File: src/rtl/iq_pair_packer.sv
// Pairs I/Q ADC samples with skew checking and writes framed {I,Q} words
// (with a periodic header) to a 64-bit FIFO write port.
module iq_pair_packer #(
    parameter int unsigned DATA_WIDTH = 32,
    parameter int unsigned FRAME_LEN  = 512,
    parameter int unsigned SKEW_MAX   = 8,
    parameter logic [31:0] HDR_MAGIC  = 32'hA5A55A5A
) (
    input  logic                    clk,
    input  logic                    arstn,
    input  logic                    enable,
    input  logic [DATA_WIDTH-1:0]   i_data,
    input  logic                    i_valid,
    input  logic [DATA_WIDTH-1:0]   q_data,
    input  logic                    q_valid,
    input  logic                    fifo_full,
    output logic [2*DATA_WIDTH-1:0] fifo_data,
    output logic                    fifo_we,
    output logic [15:0]             frame_cnt,
    output logic [15:0]             overrun_cnt,
    output logic                    skew_err
);

    localparam int unsigned SW = $clog2(SKEW_MAX + 1);
    localparam logic [15:0] FRAME_LEN16 = 16'(FRAME_LEN);
    localparam logic [SW-1:0] SKEW_LIM = SW'(SKEW_MAX);

    typedef enum logic [1:0] {IDLE, HDR, PAIR} state_t;

    state_t                  state_q, state_d;
    logic                    enable_q, enable_d;
    logic                    i_got_q, i_got_d, q_got_q, q_got_d;
    logic [DATA_WIDTH-1:0]   i_hold_q, i_hold_d, q_hold_q, q_hold_d;
    logic [SW-1:0]           skew_cnt_q, skew_cnt_d;
    logic                    pend_valid_q, pend_valid_d;
    logic [2*DATA_WIDTH-1:0] pend_data_q, pend_data_d;
    logic                    hdr_due_q, hdr_due_d;
    logic [15:0]             pair_idx_q, pair_idx_d;
    logic [15:0]             frame_cnt_q, frame_cnt_d;
    logic [15:0]             overrun_q, overrun_d;
    logic                    skew_err_q, skew_err_d;
    logic [2*DATA_WIDTH-1:0] fifo_data_q, fifo_data_d;
    logic                    fifo_we_q, fifo_we_d;

    logic        i_got_eff, q_got_eff;
    logic        release_pend, drop_cmp, drop_fsm, skew_set;
    logic [16:0] ov_sum;

    always_comb begin
        state_d      = state_q;
        enable_d     = enable;
        i_got_d      = i_got_q;
        q_got_d      = q_got_q;
        i_hold_d     = i_hold_q;
        q_hold_d     = q_hold_q;
        skew_cnt_d   = skew_cnt_q;
        pend_valid_d = pend_valid_q;
        pend_data_d  = pend_data_q;
        hdr_due_d    = hdr_due_q;
        pair_idx_d   = pair_idx_q;
        frame_cnt_d  = frame_cnt_q;
        fifo_data_d  = fifo_data_q;
        fifo_we_d    = 1'b0;
        release_pend = 1'b0;
        drop_cmp     = 1'b0;
        drop_fsm     = 1'b0;
        skew_set     = 1'b0;
        i_got_eff    = i_got_q | i_valid;
        q_got_eff    = q_got_q | q_valid;

        if (!enable) begin
            i_got_d      = 1'b0;
            q_got_d      = 1'b0;
            skew_cnt_d   = '0;
            pend_valid_d = 1'b0;
            state_d      = IDLE;
        end else begin
            case (state_q)
                IDLE: begin
                    if (pend_valid_q) state_d = hdr_due_q ? HDR : PAIR;
                end
                HDR: begin
                    if (!fifo_full) begin
                        fifo_we_d   = 1'b1;
                        fifo_data_d = (2*DATA_WIDTH)'({HDR_MAGIC, frame_cnt_q, FRAME_LEN16});
                        frame_cnt_d = frame_cnt_q + 16'd1;
                        hdr_due_d   = 1'b0;
                        state_d     = PAIR;
                    end else begin
                        pend_valid_d = 1'b0;
                        release_pend = 1'b1;
                        drop_fsm     = 1'b1;
                        state_d      = IDLE;
                    end
                end
                PAIR: begin
                    if (!fifo_full) begin
                        fifo_we_d   = 1'b1;
                        fifo_data_d = pend_data_q;
                        if (pair_idx_q + 16'd1 == FRAME_LEN16) begin
                            pair_idx_d = '0;
                            hdr_due_d  = 1'b1;
                        end else begin
                            pair_idx_d = pair_idx_q + 16'd1;
                        end
                    end else begin
                        drop_fsm = 1'b1;
                    end
                    pend_valid_d = 1'b0;
                    release_pend = 1'b1;
                    state_d      = IDLE;
                end
                default: state_d = IDLE;
            endcase

            if (i_valid) i_hold_d = i_data;
            if (q_valid) q_hold_d = q_data;
            if ((i_valid && i_got_q) || (q_valid && q_got_q)) skew_set = 1'b1;

            // A pending slot being released this cycle may accept the new pair.
            if (i_got_eff && q_got_eff) begin
                i_got_d    = 1'b0;
                q_got_d    = 1'b0;
                skew_cnt_d = '0;
                if (!pend_valid_q || release_pend) begin
                    pend_valid_d = 1'b1;
                    pend_data_d  = {(i_valid ? i_data : i_hold_q), (q_valid ? q_data : q_hold_q)};
                end else begin
                    drop_cmp = 1'b1;
                end
            end else if (i_got_eff || q_got_eff) begin
                i_got_d = i_got_eff;
                q_got_d = q_got_eff;
                if (i_valid || q_valid) begin
                    skew_cnt_d = '0;
                end else if (skew_cnt_q + SW'(1) == SKEW_LIM) begin
                    i_got_d    = 1'b0;
                    q_got_d    = 1'b0;
                    skew_cnt_d = '0;
                    skew_set   = 1'b1;
                end else begin
                    skew_cnt_d = skew_cnt_q + SW'(1);
                end
            end else begin
                skew_cnt_d = '0;
            end
        end

        ov_sum     = {1'b0, overrun_q} + 17'(drop_cmp) + 17'(drop_fsm);
        overrun_d  = ov_sum[16] ? '1 : ov_sum[15:0];
        skew_err_d = skew_err_q | skew_set;

        if (enable && !enable_q) begin
            frame_cnt_d = '0;
            overrun_d   = '0;
            skew_err_d  = 1'b0;
            pair_idx_d  = '0;
            hdr_due_d   = 1'b1;
        end
    end

    always_ff @(posedge clk or negedge arstn) begin
        if (!arstn) begin
            state_q      <= IDLE;
            enable_q     <= 1'b0;
            i_got_q      <= 1'b0;
            q_got_q      <= 1'b0;
            i_hold_q     <= '0;
            q_hold_q     <= '0;
            skew_cnt_q   <= '0;
            pend_valid_q <= 1'b0;
            pend_data_q  <= '0;
            hdr_due_q    <= 1'b1;
            pair_idx_q   <= '0;
            frame_cnt_q  <= '0;
            overrun_q    <= '0;
            skew_err_q   <= 1'b0;
            fifo_data_q  <= '0;
            fifo_we_q    <= 1'b0;
        end else begin
            state_q      <= state_d;
            enable_q     <= enable_d;
            i_got_q      <= i_got_d;
            q_got_q      <= q_got_d;
            i_hold_q     <= i_hold_d;
            q_hold_q     <= q_hold_d;
            skew_cnt_q   <= skew_cnt_d;
            pend_valid_q <= pend_valid_d;
            pend_data_q  <= pend_data_d;
            hdr_due_q    <= hdr_due_d;
            pair_idx_q   <= pair_idx_d;
            frame_cnt_q  <= frame_cnt_d;
            overrun_q    <= overrun_d;
            skew_err_q   <= skew_err_d;
            fifo_data_q  <= fifo_data_d;
            fifo_we_q    <= fifo_we_d;
        end
    end

    assign fifo_data   = fifo_data_q;
    assign fifo_we     = fifo_we_q;
    assign frame_cnt   = frame_cnt_q;
    assign overrun_cnt = overrun_q;
    assign skew_err    = skew_err_q;

endmodule

File: config.mk
export PLATFORM = asap7
export DESIGN_NAME = iq_pair_packer
export DESIGN_NICKNAME = d
export VERILOG_FILES = /design/src/rtl/iq_pair_packer.sv
export SDC_FILE = /design/constraint.sdc
export NUM_CORES = 1
export LEC_CHECK = 0
export BUFFER_PORTS_ARGS = -buffer_cell BUFx4_ASAP7_75t_R
export CAP_MARGIN = 40
export CORE_ASPECT_RATIO = 1.25
export CORE_MARGIN = 2.5
export CORE_UTILIZATION = 59
export CORNER = BC
export CTS_CLUSTER_DIAMETER = 10
export DETAILED_ROUTE_END_ITERATION = 6
export GPL_TIMING_DRIVEN = 0
export PLACE_DENSITY = 0.88
export SLEW_MARGIN = 5
export SYNTH_ARGS = -nofsm -noshare
export SYNTH_HDL_FRONTEND = slang
export SYNTH_SLANG_ARGS = --single-unit
File: constraint.sdc
# times in ps, capacitances in fF
create_clock -name clk -period 450 [get_ports clk]
set_input_delay 90 -clock clk [delete_from_list [all_inputs] [get_ports clk]]
set_output_delay 90 -clock clk [all_outputs]
set_load 1 [all_outputs]
# ---- Word-level counts from Yosys, hierarchy flattened
# Index checks and enable logic that the tools add are counted.
dict set report op_classes {
  add_sub_neg 5
  reduce_logical 22
  bitwise 3
  n_mux 65
  eq_ne 12
}
# op n
set ops {}
lappend ops {{$mux W16} 11}
lappend ops {{$mux W64} 2}
lappend ops {{$pmux W64 S2} 1}
lappend ops {{$mux W32} 2}
lappend ops {{$mux W1} 36}
lappend ops {{$add A16 B1 Y16 const B} 2}
lappend ops {{$mux W4} 5}
lappend ops {{$add A16 B1 Y17} 1}
lappend ops {{$add A17 B1 Y17} 1}
lappend ops {{$eq A16 B10 Y1 const B} 1}
lappend ops {{$ne A3 B3 Y1 const B} 4}
lappend ops {{$reduce_and A3 Y1} 3}
lappend ops {{$mux W2} 4}
lappend ops {{$reduce_bool A2 Y1} 4}
lappend ops {{$pmux W1 S2} 3}
lappend ops {{$reduce_and A5 Y1} 1}
lappend ops {{$add A4 B1 Y4 const B} 1}
lappend ops {{$eq A4 B4 Y1 const B} 1}
lappend ops {{$logic_and A1 B1 Y1} 4}
lappend ops {{$logic_or A1 B1 Y1} 4}
lappend ops {{$ne A2 B2 Y1 const B} 2}
lappend ops {{$pmux W2 S2} 1}
lappend ops {{$reduce_and A4 Y1} 1}
lappend ops {{$ne A3 B1 Y1 const B} 1}
lappend ops {{8 further kinds} 11}
dict set report word_totals {
  regBits 253
  out_inout_bits 98
}

# ---- Longest topological paths before layout
# Gate-level depths: netlist of run 1.
dict set report depth {
  word_depth 11
  depth_mapped 12
  depth_no_buf 10
}

# ---- Worst setup path after synthesis of run 1
# Ideal clock, no wire load.
dict set report synth_path {
  kind {input port to flip-flop}
  startpoint {input port i_valid}
  endpoint {register overrun_q[10], in the netlist overrun_cnt[10]}
  required_time_ps 435.3
  t_arrival_ps 322.4
  slack_ps 113.0
  stages 12
  cell_sequence {BUFx2 INVx1 AOI221x1 AND2x2 FAx1 OR4x1 BUFx3 OR3x1 OR2x2 NOR2x2 BUFx6f OA21x2}
}
dict set report synth_via {
  elab_chain_cells 8
}
# item line_no
set synth_lines {}
lappend synth_lines {{start, declared} 13} ;# input logic i_valid,
lappend synth_lines {{$or A1 B1 Y1} 68} ;# i_got_eff = i_got_q | i_valid;
lappend synth_lines {{$logic_and A1 B1 Y1} 121} ;# if (i_got_eff && q_got_eff) begin
lappend synth_lines {{$mux W1} 121}
lappend synth_lines {{$mux W1} 71} ;# if (!enable) begin
lappend synth_lines {{$add A16 B1 Y17} 149} ;# ov_sum = {1'b0, overrun_q} + 17'(drop_cmp) + 17'(drop_fsm);
lappend synth_lines {{$add A17 B1 Y17} 149}
lappend synth_lines {{$mux W16} 150} ;# overrun_d = ov_sum[16] ? '1 : ov_sum[15:0];
lappend synth_lines {{$mux W16} 153} ;# if (enable && !enable_q) begin
lappend synth_lines {{named net overrun_d[10]} 40} ;# logic [15:0] overrun_q, overrun_d;
lappend synth_lines {{end signal, assigned} 193} ;# overrun_q <= overrun_d;
lappend synth_lines {{end, declared} 40}
# The timed path passes the listed nets, and every way through them passes these cells.
# A chain may end at the register's enable or synchronous reset.

# ---- Worst setup path in the final report of run 1
dict set report layout_path {
  startpoint {register state_q[1]}
  endpoint {register overrun_q[5], in the netlist overrun_cnt[5]}
}
dict set report layout_via {
  elab_chain_cells 11
  elab_cells_between_ends 15
  cone_classes {add/sub: 2; eq/ne: 2; mux: 9; reduce/logical: 2}
}
# item line_no
set layout_lines {}
lappend layout_lines {{start, declared} 30} ;# state_t state_q, state_d;
lappend layout_lines {{start signal, assigned} 181} ;# state_q <= state_d;
lappend layout_lines {{$eq A2 B2 Y1 / $eq A2 B1 Y1 (equally long branches)} 78} ;# case (state_q)
lappend layout_lines {{$pmux W1 S2} 78}
lappend layout_lines {{$mux W1} 71}
lappend layout_lines {{$logic_or A1 B1 Y1} 125} ;# if (!pend_valid_q || release_pend) begin
lappend layout_lines {{$mux W1} 125}
lappend layout_lines {{$mux W1} 121}
lappend layout_lines {{$mux W1} 71}
lappend layout_lines {{$add A16 B1 Y17} 149}
lappend layout_lines {{$add A17 B1 Y17 (*)} 149}
lappend layout_lines {{$mux W16 (*)} 150}
lappend layout_lines {{$mux W16 (*)} 153}
lappend layout_lines {{named net overrun_d[5]} 40}
# Mark *: on every way through the listed nets, which the timed path passes. The rest lies on a longest branch. The select of a mux whose other input is x is not followed.

==> flow_summary_export.csv, run 1 <==
group,metric,value,unit
drt,via_count,12130,
logic_synthesis,synth_top_area_cell,"DFFASRHQNx1",
critical_path,crit_chain,"INVx1, AND2x2, BUFx2, OA211x2, FAx1, OR4x1, BUFx3, OR3x1, OR2x2, NOR2x2, BUFx6f, OA21x2",
sta,fin_tns_setup,0,ps
grt,grt_max_degree,76,
logic_synthesis,synthCells,1141,
drt,drc,0,
sta,rsz0062_at_grt,"no",
critical_path,crit_family,"simple AND/OR/NAND/NOR gates",
die,die-area,496.7,um^2
critical_path,slowest_delay,55,ps
clock_network,postCtsSetupBuffers,0,
drt,postRouteAntennaNets,0,
logic_synthesis,synthArstFlopShare,1.000,
place,dp_hpwl,2.996,mm
drt,post_drt_wl_per_cell,2.227,um
drt,routed_wl,3.900,mm
sta,finalClockSkew,6.055,ps
power,ir_drop,3695,uV
logic_synthesis,synth_most_common_cell,"DFFASRHQNx1",
critical_path,slowest_stage,"DFFASRHQNx1",
critical_path,cp.arrival,413,ps
logic_synthesis,synth.distinct_cells,39,
critical_path,startpoint_type,"flop",
drt,m3_length,1.947,mm
cells_and_area,num-fill-cells,1422,
sta,fin_crit_sh,0.7832,
clock_network,cts_hold_buf,0,
grt,grt_pass1_vias,11392,
die,row_count,70,
cells_and_area,drive_gt1_frac,0.2849,
cells_and_area,final_core_util,0.7437,
die,die_h,24.30,um
sta,final_hold_viol_count,0,
clock_network,post_cts_resized,0,
sta,drv_slew,0,
clock_network,cts_made_buffers,28,
logic_synthesis,synth_seq_cells,253,
clock_network,clock_path_buffers,3,
logic_synthesis,synth_flop_cell,"DFFASRHQNx1",
logic_synthesis,ys_warn_count,1,
logic_synthesis,synthAdderAreaFrac,0.001161,
logic_synthesis,yosys.area_share.simple,0.1716,
sta,worst_pin_slew,163.1,ps
grt,grt_pass1_wl,6.045,mm
cells_and_area,final_nets,1663,
logic_synthesis,yosysSeqAreaShare,0.5454,
critical_path,crit_required,511,ps
drt,m4_length,516,um
critical_path,path_max_fanout,10,
logic_synthesis,synth_comb_area_leader,"compound AO/OA/AOI/OAI gates",
place,gp_congestion,0.5561,
critical_path,cp.buffers_inverters,4,
die,ios,168,
logic_synthesis,netlist_area,175.8,um^2
cells_and_area,finalInstanceArea,216.3,um^2
clock_network,insertion_delay,76,ps
clock_network,cts.sinks,253,
critical_path,cp-end-kind,"flop",
logic_synthesis,avgSynthCellArea,0.1541,um^2
logic_synthesis,synth_commonest_cells,"253 x DFFASRHQNx1, 151 x AO21x1, 131 x NOR2x1",
sta,min_period,352.4,ps
grt,grt_overflow_total,0,
grt,grt.total_usage,0.09317,
logic_synthesis,synth_compound_area_frac,0.2027,
power,p_leak,106.3,nW
place,placed_cell_area,208.9,um^2
drt,dr.pass1.iters,4,
logic_synthesis,synth.area.top_cells,"DFFASRHQNx1 55%, AO21x1 7.5%, NOR2x1 6.5%, OA21x2 5.0%, NAND2x1 4.8%",
critical_path,worst-setup-path-type,"reg2reg",
clock_network,cts_tree,"built",
drt,wl_m2,1.210,mm
clock_network,htreeDepth,1,
cells_and_area,diodes,0,
sta,fmaxAchievable,2837,MHz
clock_network,clkTransAtPathRegs,12,ps
sta,setup_violations,0,
logic_synthesis,yosys.area_share.xor_xnor,0.01642,
run,drv_cap,0,
logic_synthesis,synthDominantCellAreaShare,0.5454,
run_status,status,"complete, no violations",
sta,maxSlewHeadroom,0.4903,
clock_network,cts_root_buf,"BUFx4",
place,io_buffer_count,166,
die,start_util,0.6045,
hold_path,hold_class,"in2async",
die,core,290.9,um^2
power,power.density,10360,mW/mm^2
die,fp.dieW,20.44,um
drt,via_per_inst,6.927,
cells_and_area,area_delta_synth_final,23.03,%
drt,dr.first_iter.drc_count,385,
-- flip-flops by register name, summed over array words and instances (netlist names) --
register / flops
state_q: 2
fifo_data: 64
fifo_we: 1
enable_q: 1
hdr_due_q: 1
q_hold_q: 32
skew_err: 1
overrun_cnt: 16
pair_idx_q: 16
pend_valid_q: 1
frame_cnt: 16
q_got_q: 1
i_got_q: 1
skew_cnt_q: 4
pend_data_q: 64
i_hold_q: 32
-- final cells by class --
class                   instances  area (um^2)  share of cell area
flip-flops and latches        253        95.91              0.4434
multi-input cells             694        68.91              0.3185
repair buffers                169        17.95             0.08297
tie cells                     253        11.07             0.05116
clock buffers                  48        7.363             0.03404
plain buffers                  73        5.701             0.02635
inverters                     120        5.278             0.02440
well taps                     140        4.082             0.01887
clock inverters                 1      0.07290           0.0003370
-- cell families after synthesis --
family                   count (synthesis)
adder cells (fa/ha/maj)                  1
XOR/XNOR                                18
buffers and inverters                  193
flip-flops                             253
AND/OR/NAND/NOR                        335
other                                    1
AO/OA/AOI/OAI                          340
-- metrics by stage --
| step | total power, mW | setup WS, ps | std cells | hold slack, ps |
|---|---|---|---|---|
| global route | 2.306 | 87.50 | 1751 | 9.552 |
| CTS | 2.245 | 97.35 | 1751 | 15.06 |
| finish | 2.240 | 97.56 | 1751 | 13.55 |
| floorplan | 1.351 | 113.0 | 1393 | 37.52 |
| detailed placement | 1.553 | 87.19 | 1702 | 38.84 |
| global placement | 1.544 | 89.37 | 1699 | 38.67 |
-- routing by layer --
layer	part of all wire	global-route usage
M7	0	0
M6	0	0
M5	0.058	0.03367
M4	0.13	0.04008
M3	0.50	0.1950
M2	0.31	0.1870
-- report_power, final --
part           internal, mW  switching [mW]
Clock                 0.410           0.291
Combinational         0.302           0.227
Sequential            0.878           0.133
-- worst register-to-register path, stage by stage, from the launching register on --
cell	delay, ps
DFFASRHQNx1	55
INVx1	18
AND2x2	27
BUFx2	28
OA211x2	28
FAx1	28
OR4x1	33
BUFx3	19
OR3x1	28
OR2x2	25
NOR2x2	13
BUFx6f	18
OA21x2	18
-- worst paths after layout --
| check | end | slack, ps | depth (start not counted) | from |
|---|---|---|---|---|
| min reg2reg | fifo_data[33] | 35 | 1 | pend_data_q[33] |
| min in group clk | enable_q | 23 | 1 | enable |
| max reg2reg | overrun_cnt[5] | 98 | 12 | state_q[1] |
| max | overrun_cnt[5] | 98 | 12 | state_q[1] |
| min | overrun_cnt[14] | 14 | 1 | arstn |
| max in group asynchronous | fifo_data[40] | 315 | 3 | arstn |
-- placed cells by master, fill, tap and decap left out, types with 4 or more instances in the layout --
cell and instances:
DFFASRHQNx1 253, TIEHIx1 253, BUFx4 168, AO21x1 151, NOR2x1 131, INVx1 118
NAND2x1 96, OA21x2 87, BUFx2 69, BUFx8 37, OAI22x1 32, AND3x1 22
AND2x2 22, OA211x2 22, OR3x1 20, OAI21x1 20, OR4x1 18, AOI22x1 18
XNOR2x2 12, OR2x2 9, BUFx3 8, XOR2x2 6, OR5x1 5, BUFx6f 4
Note: power is estimated with default switching activity, not from simulation.
==> run 2: changes to the inputs <==
--- a/config.mk
+++ b/config.mk
@@ -9,12 +9,12 @@
 export CAP_MARGIN = 40
 export CORE_ASPECT_RATIO = 1.25
 export CORE_MARGIN = 2.5
-export CORE_UTILIZATION = 59
+export CORE_UTILIZATION = 53
 export CORNER = BC
 export CTS_CLUSTER_DIAMETER = 10
 export DETAILED_ROUTE_END_ITERATION = 6
 export GPL_TIMING_DRIVEN = 0
-export PLACE_DENSITY = 0.88
+export PLACE_DENSITY = 0.84
 export SLEW_MARGIN = 5
 export SYNTH_ARGS = -nofsm -noshare
 export SYNTH_HDL_FRONTEND = slang
==> constraint.sdc (replaced) <==
# times in ps, capacitances in fF
create_clock -name clk -period 300 [get_ports clk]
set_input_delay 60 -clock clk [delete_from_list [all_inputs] [get_ports clk]]
set_output_delay 60 -clock clk [all_outputs]
set_load 1 [all_outputs]
==> flow_summary_export.csv, run 2 (synthesis gave the netlist of run 1 again) <==
group,metric,value,unit
critical_path,cp-end-kind,"flop",
cells_and_area,num-fill-cells,1598,
power,ir_drop,6589,uV
grt,use_m4,0.03543,
clock_network,cts_made_buffers,28,
clock_network,cts_tree,"built",
cells_and_area,finalInstanceArea,221.2,um^2
run_status,status,"complete, no violations",
place,dp_worst_setup_slack,-36.10,ps
grt,grt_pass1_wl,6.178,mm
sta,maxSlewHeadroom,0.2949,
drt,drc,0,
drt,dr.pass1.iters,4,
clock_network,cts.sinks,253,
cells_and_area,final_core_util,0.6834,
die,fp.dieW,21.29,um
hold_path,hold_class,"in2reg",
cells_and_area,area_delta_synth_final,25.80,%
critical_path,startpoint_type,"flop",
grt,grtUsagem2,0.1815,
place,gp_congestion,0.5775,
die,die-area,540.0,um^2
sta,whs,5.489,ps
power,swShare,0.2945,
sta,drv_slew,0,
power,p_leak,110.0,nW
sta,min_period,297.1,ps
drt,post_drt_wl_per_cell,2.206,um
die,die_h,25.36,um
grt,busiest_layer,"M2",
critical_path,worst-setup-path-type,"reg2reg",
sta,final_hold_viol_count,0,
drt,via_count,12553,
drt,postRouteAntennaNets,0,
die,core,323.7,um^2
clock_network,cts_root_buf,"BUFx4",
grt,grtUsagem3,0.1766,
sta,fmaxAchievable,3366,MHz
hold_path,hold_start,"q_data[28]",
critical_path,crit_path_start,"state_q[1]",
critical_path,r2r-start,"state_q[1]",
cells_and_area,drive_gt1_frac,0.3161,
cells_and_area,layout_common_cells,"253 x DFFASRHQNx1, 253 x TIEHIx1, 168 x BUFx4",
power,p_int,2.333,mW
place,io_buffer_count,166,
sta,finalClockSkew,5.544,ps
grt,grt_overflow_total,0,
drt,routed_wl,4.032,mm
die,start_util,0.5432,
sta,fin_crit_sh,0.9902,
place,dp_hpwl,2.956,mm
sta,fin_ws,2.929,ps
critical_path,cp.arrival,355,ps
sta,rsz0062_at_grt,"yes",
grt,grt_max_degree,99,
place,placed_cell_area,208.9,um^2
clock_network,insertion_delay,75,ps
critical_path,crit_required,358,ps
clock_network,clock_path_buffers,3,
power,pwr-share-comb,0.247,
die,row_count,74,
cells_and_area,diodes,0,
clock_network,clkTransAtPathRegs,12,ps
drt,dr.first_iter.drc_count,242,
grt,grt.total_usage,0.08666,
power,pwr-share-seq,0.459,
grt,grt_pass1_vias,11358,
cells_and_area,final_nets,1737,
critical_path,path_max_fanout,4,
power,power.switching,974.0,uW
drt,via_per_inst,6.867,
run,drv_cap,0,
power,p_clk_frac,0.295,
clock_network,htreeDepth,1,
power,power.density,14950,mW/mm^2
sta,worst_pin_slew,225.6,ps
die,ios,168,
sta,setup_violations,0,
==> run 2: changes by cell type in the layout (fill, tap and decap cells not counted), moves of 2 or more <==
cell	change
BUFx3	+12
BUFx2	+64
BUFx12	+2
INVx1	-3
INVx2	+3
BUFx8	-8
==> run 2: worst max-delay path, cell delays in order, from the launching register on <==
cell	delay (ps)
DFFASRHQNx1	47
INVx2	9
BUFx3	14
AO21x1	18
NOR2x1	11
AND2x2	19
FAx1	23
OR4x1	38
OR3x1	25
BUFx3	15
OR3x1	26
NAND2x1	12
AND3x1	18
==> run 2: final timing paths <==
path	end	slack, ps	cells past startpoint
worst min-delay path	q_hold_q[28]	5	2
worst max-delay path	overrun_cnt[14]	3	12
min in group asynchronous	overrun_cnt[5]	18	4
worst min register to register	fifo_data[63]	36	1
worst max register to register	overrun_cnt[14]	3	12
max in group asynchronous	q_hold_q[11]	135	5
==> run 2: area by class of cell <==
cell class / count / area (um^2) / area share
Timing Repair Buffer: 245 / 23.50 / 0.1063
Inverter: 120 / 5.322 / 0.02406
Tie cell: 253 / 11.07 / 0.05003
Multi-Input combinational cell: 694 / 68.96 / 0.3118
Sequential cell: 253 / 95.91 / 0.4336
Tap cell: 148 / 4.316 / 0.01951
Buffer: 71 / 5.540 / 0.02505
Clock buffer: 44 / 6.576 / 0.02973
==> run 2: stage by stage <==
stage | instances | TNS, ps | total power, mW
finish | 1828 | 0 | 3.307
global route | 1828 | -38.87 | 3.411
CTS | 1766 | 0 | 3.300
detailed placement | 1709 | -472.9 | 2.328
global placement | 1707 | -427.5 | 2.321
floorplan | 1393 | -53.24 | 2.027
==> run 2: layer usage <==
metal  wire [um]  share of wire  up-vias
M1             -              -     4571
M2          1267           0.31     6922
M3          2027           0.50      901
M4           541           0.13      159
M5           195          0.048        0
M6             0              0        0
M7             0              0        -
==> run 2: power by group through the flow <==
stage,clock (mW),combinational [mW],sequential [mW]
floorplan,0,0.515,1.51
global placement,0,0.783,1.54
detailed placement,0,0.794,1.53
CTS,0.984,0.801,1.52
global route,1.02,0.857,1.53
finish,0.974,0.816,1.52
==> run 2: timing repair <==
item	CTS	global route
setup buffers	11	4
setup endpoints to repair	16	15
endpoints found under the hold margin	64	63
pin swaps	7	6
resized for setup	2	0
hold buffers	4	59
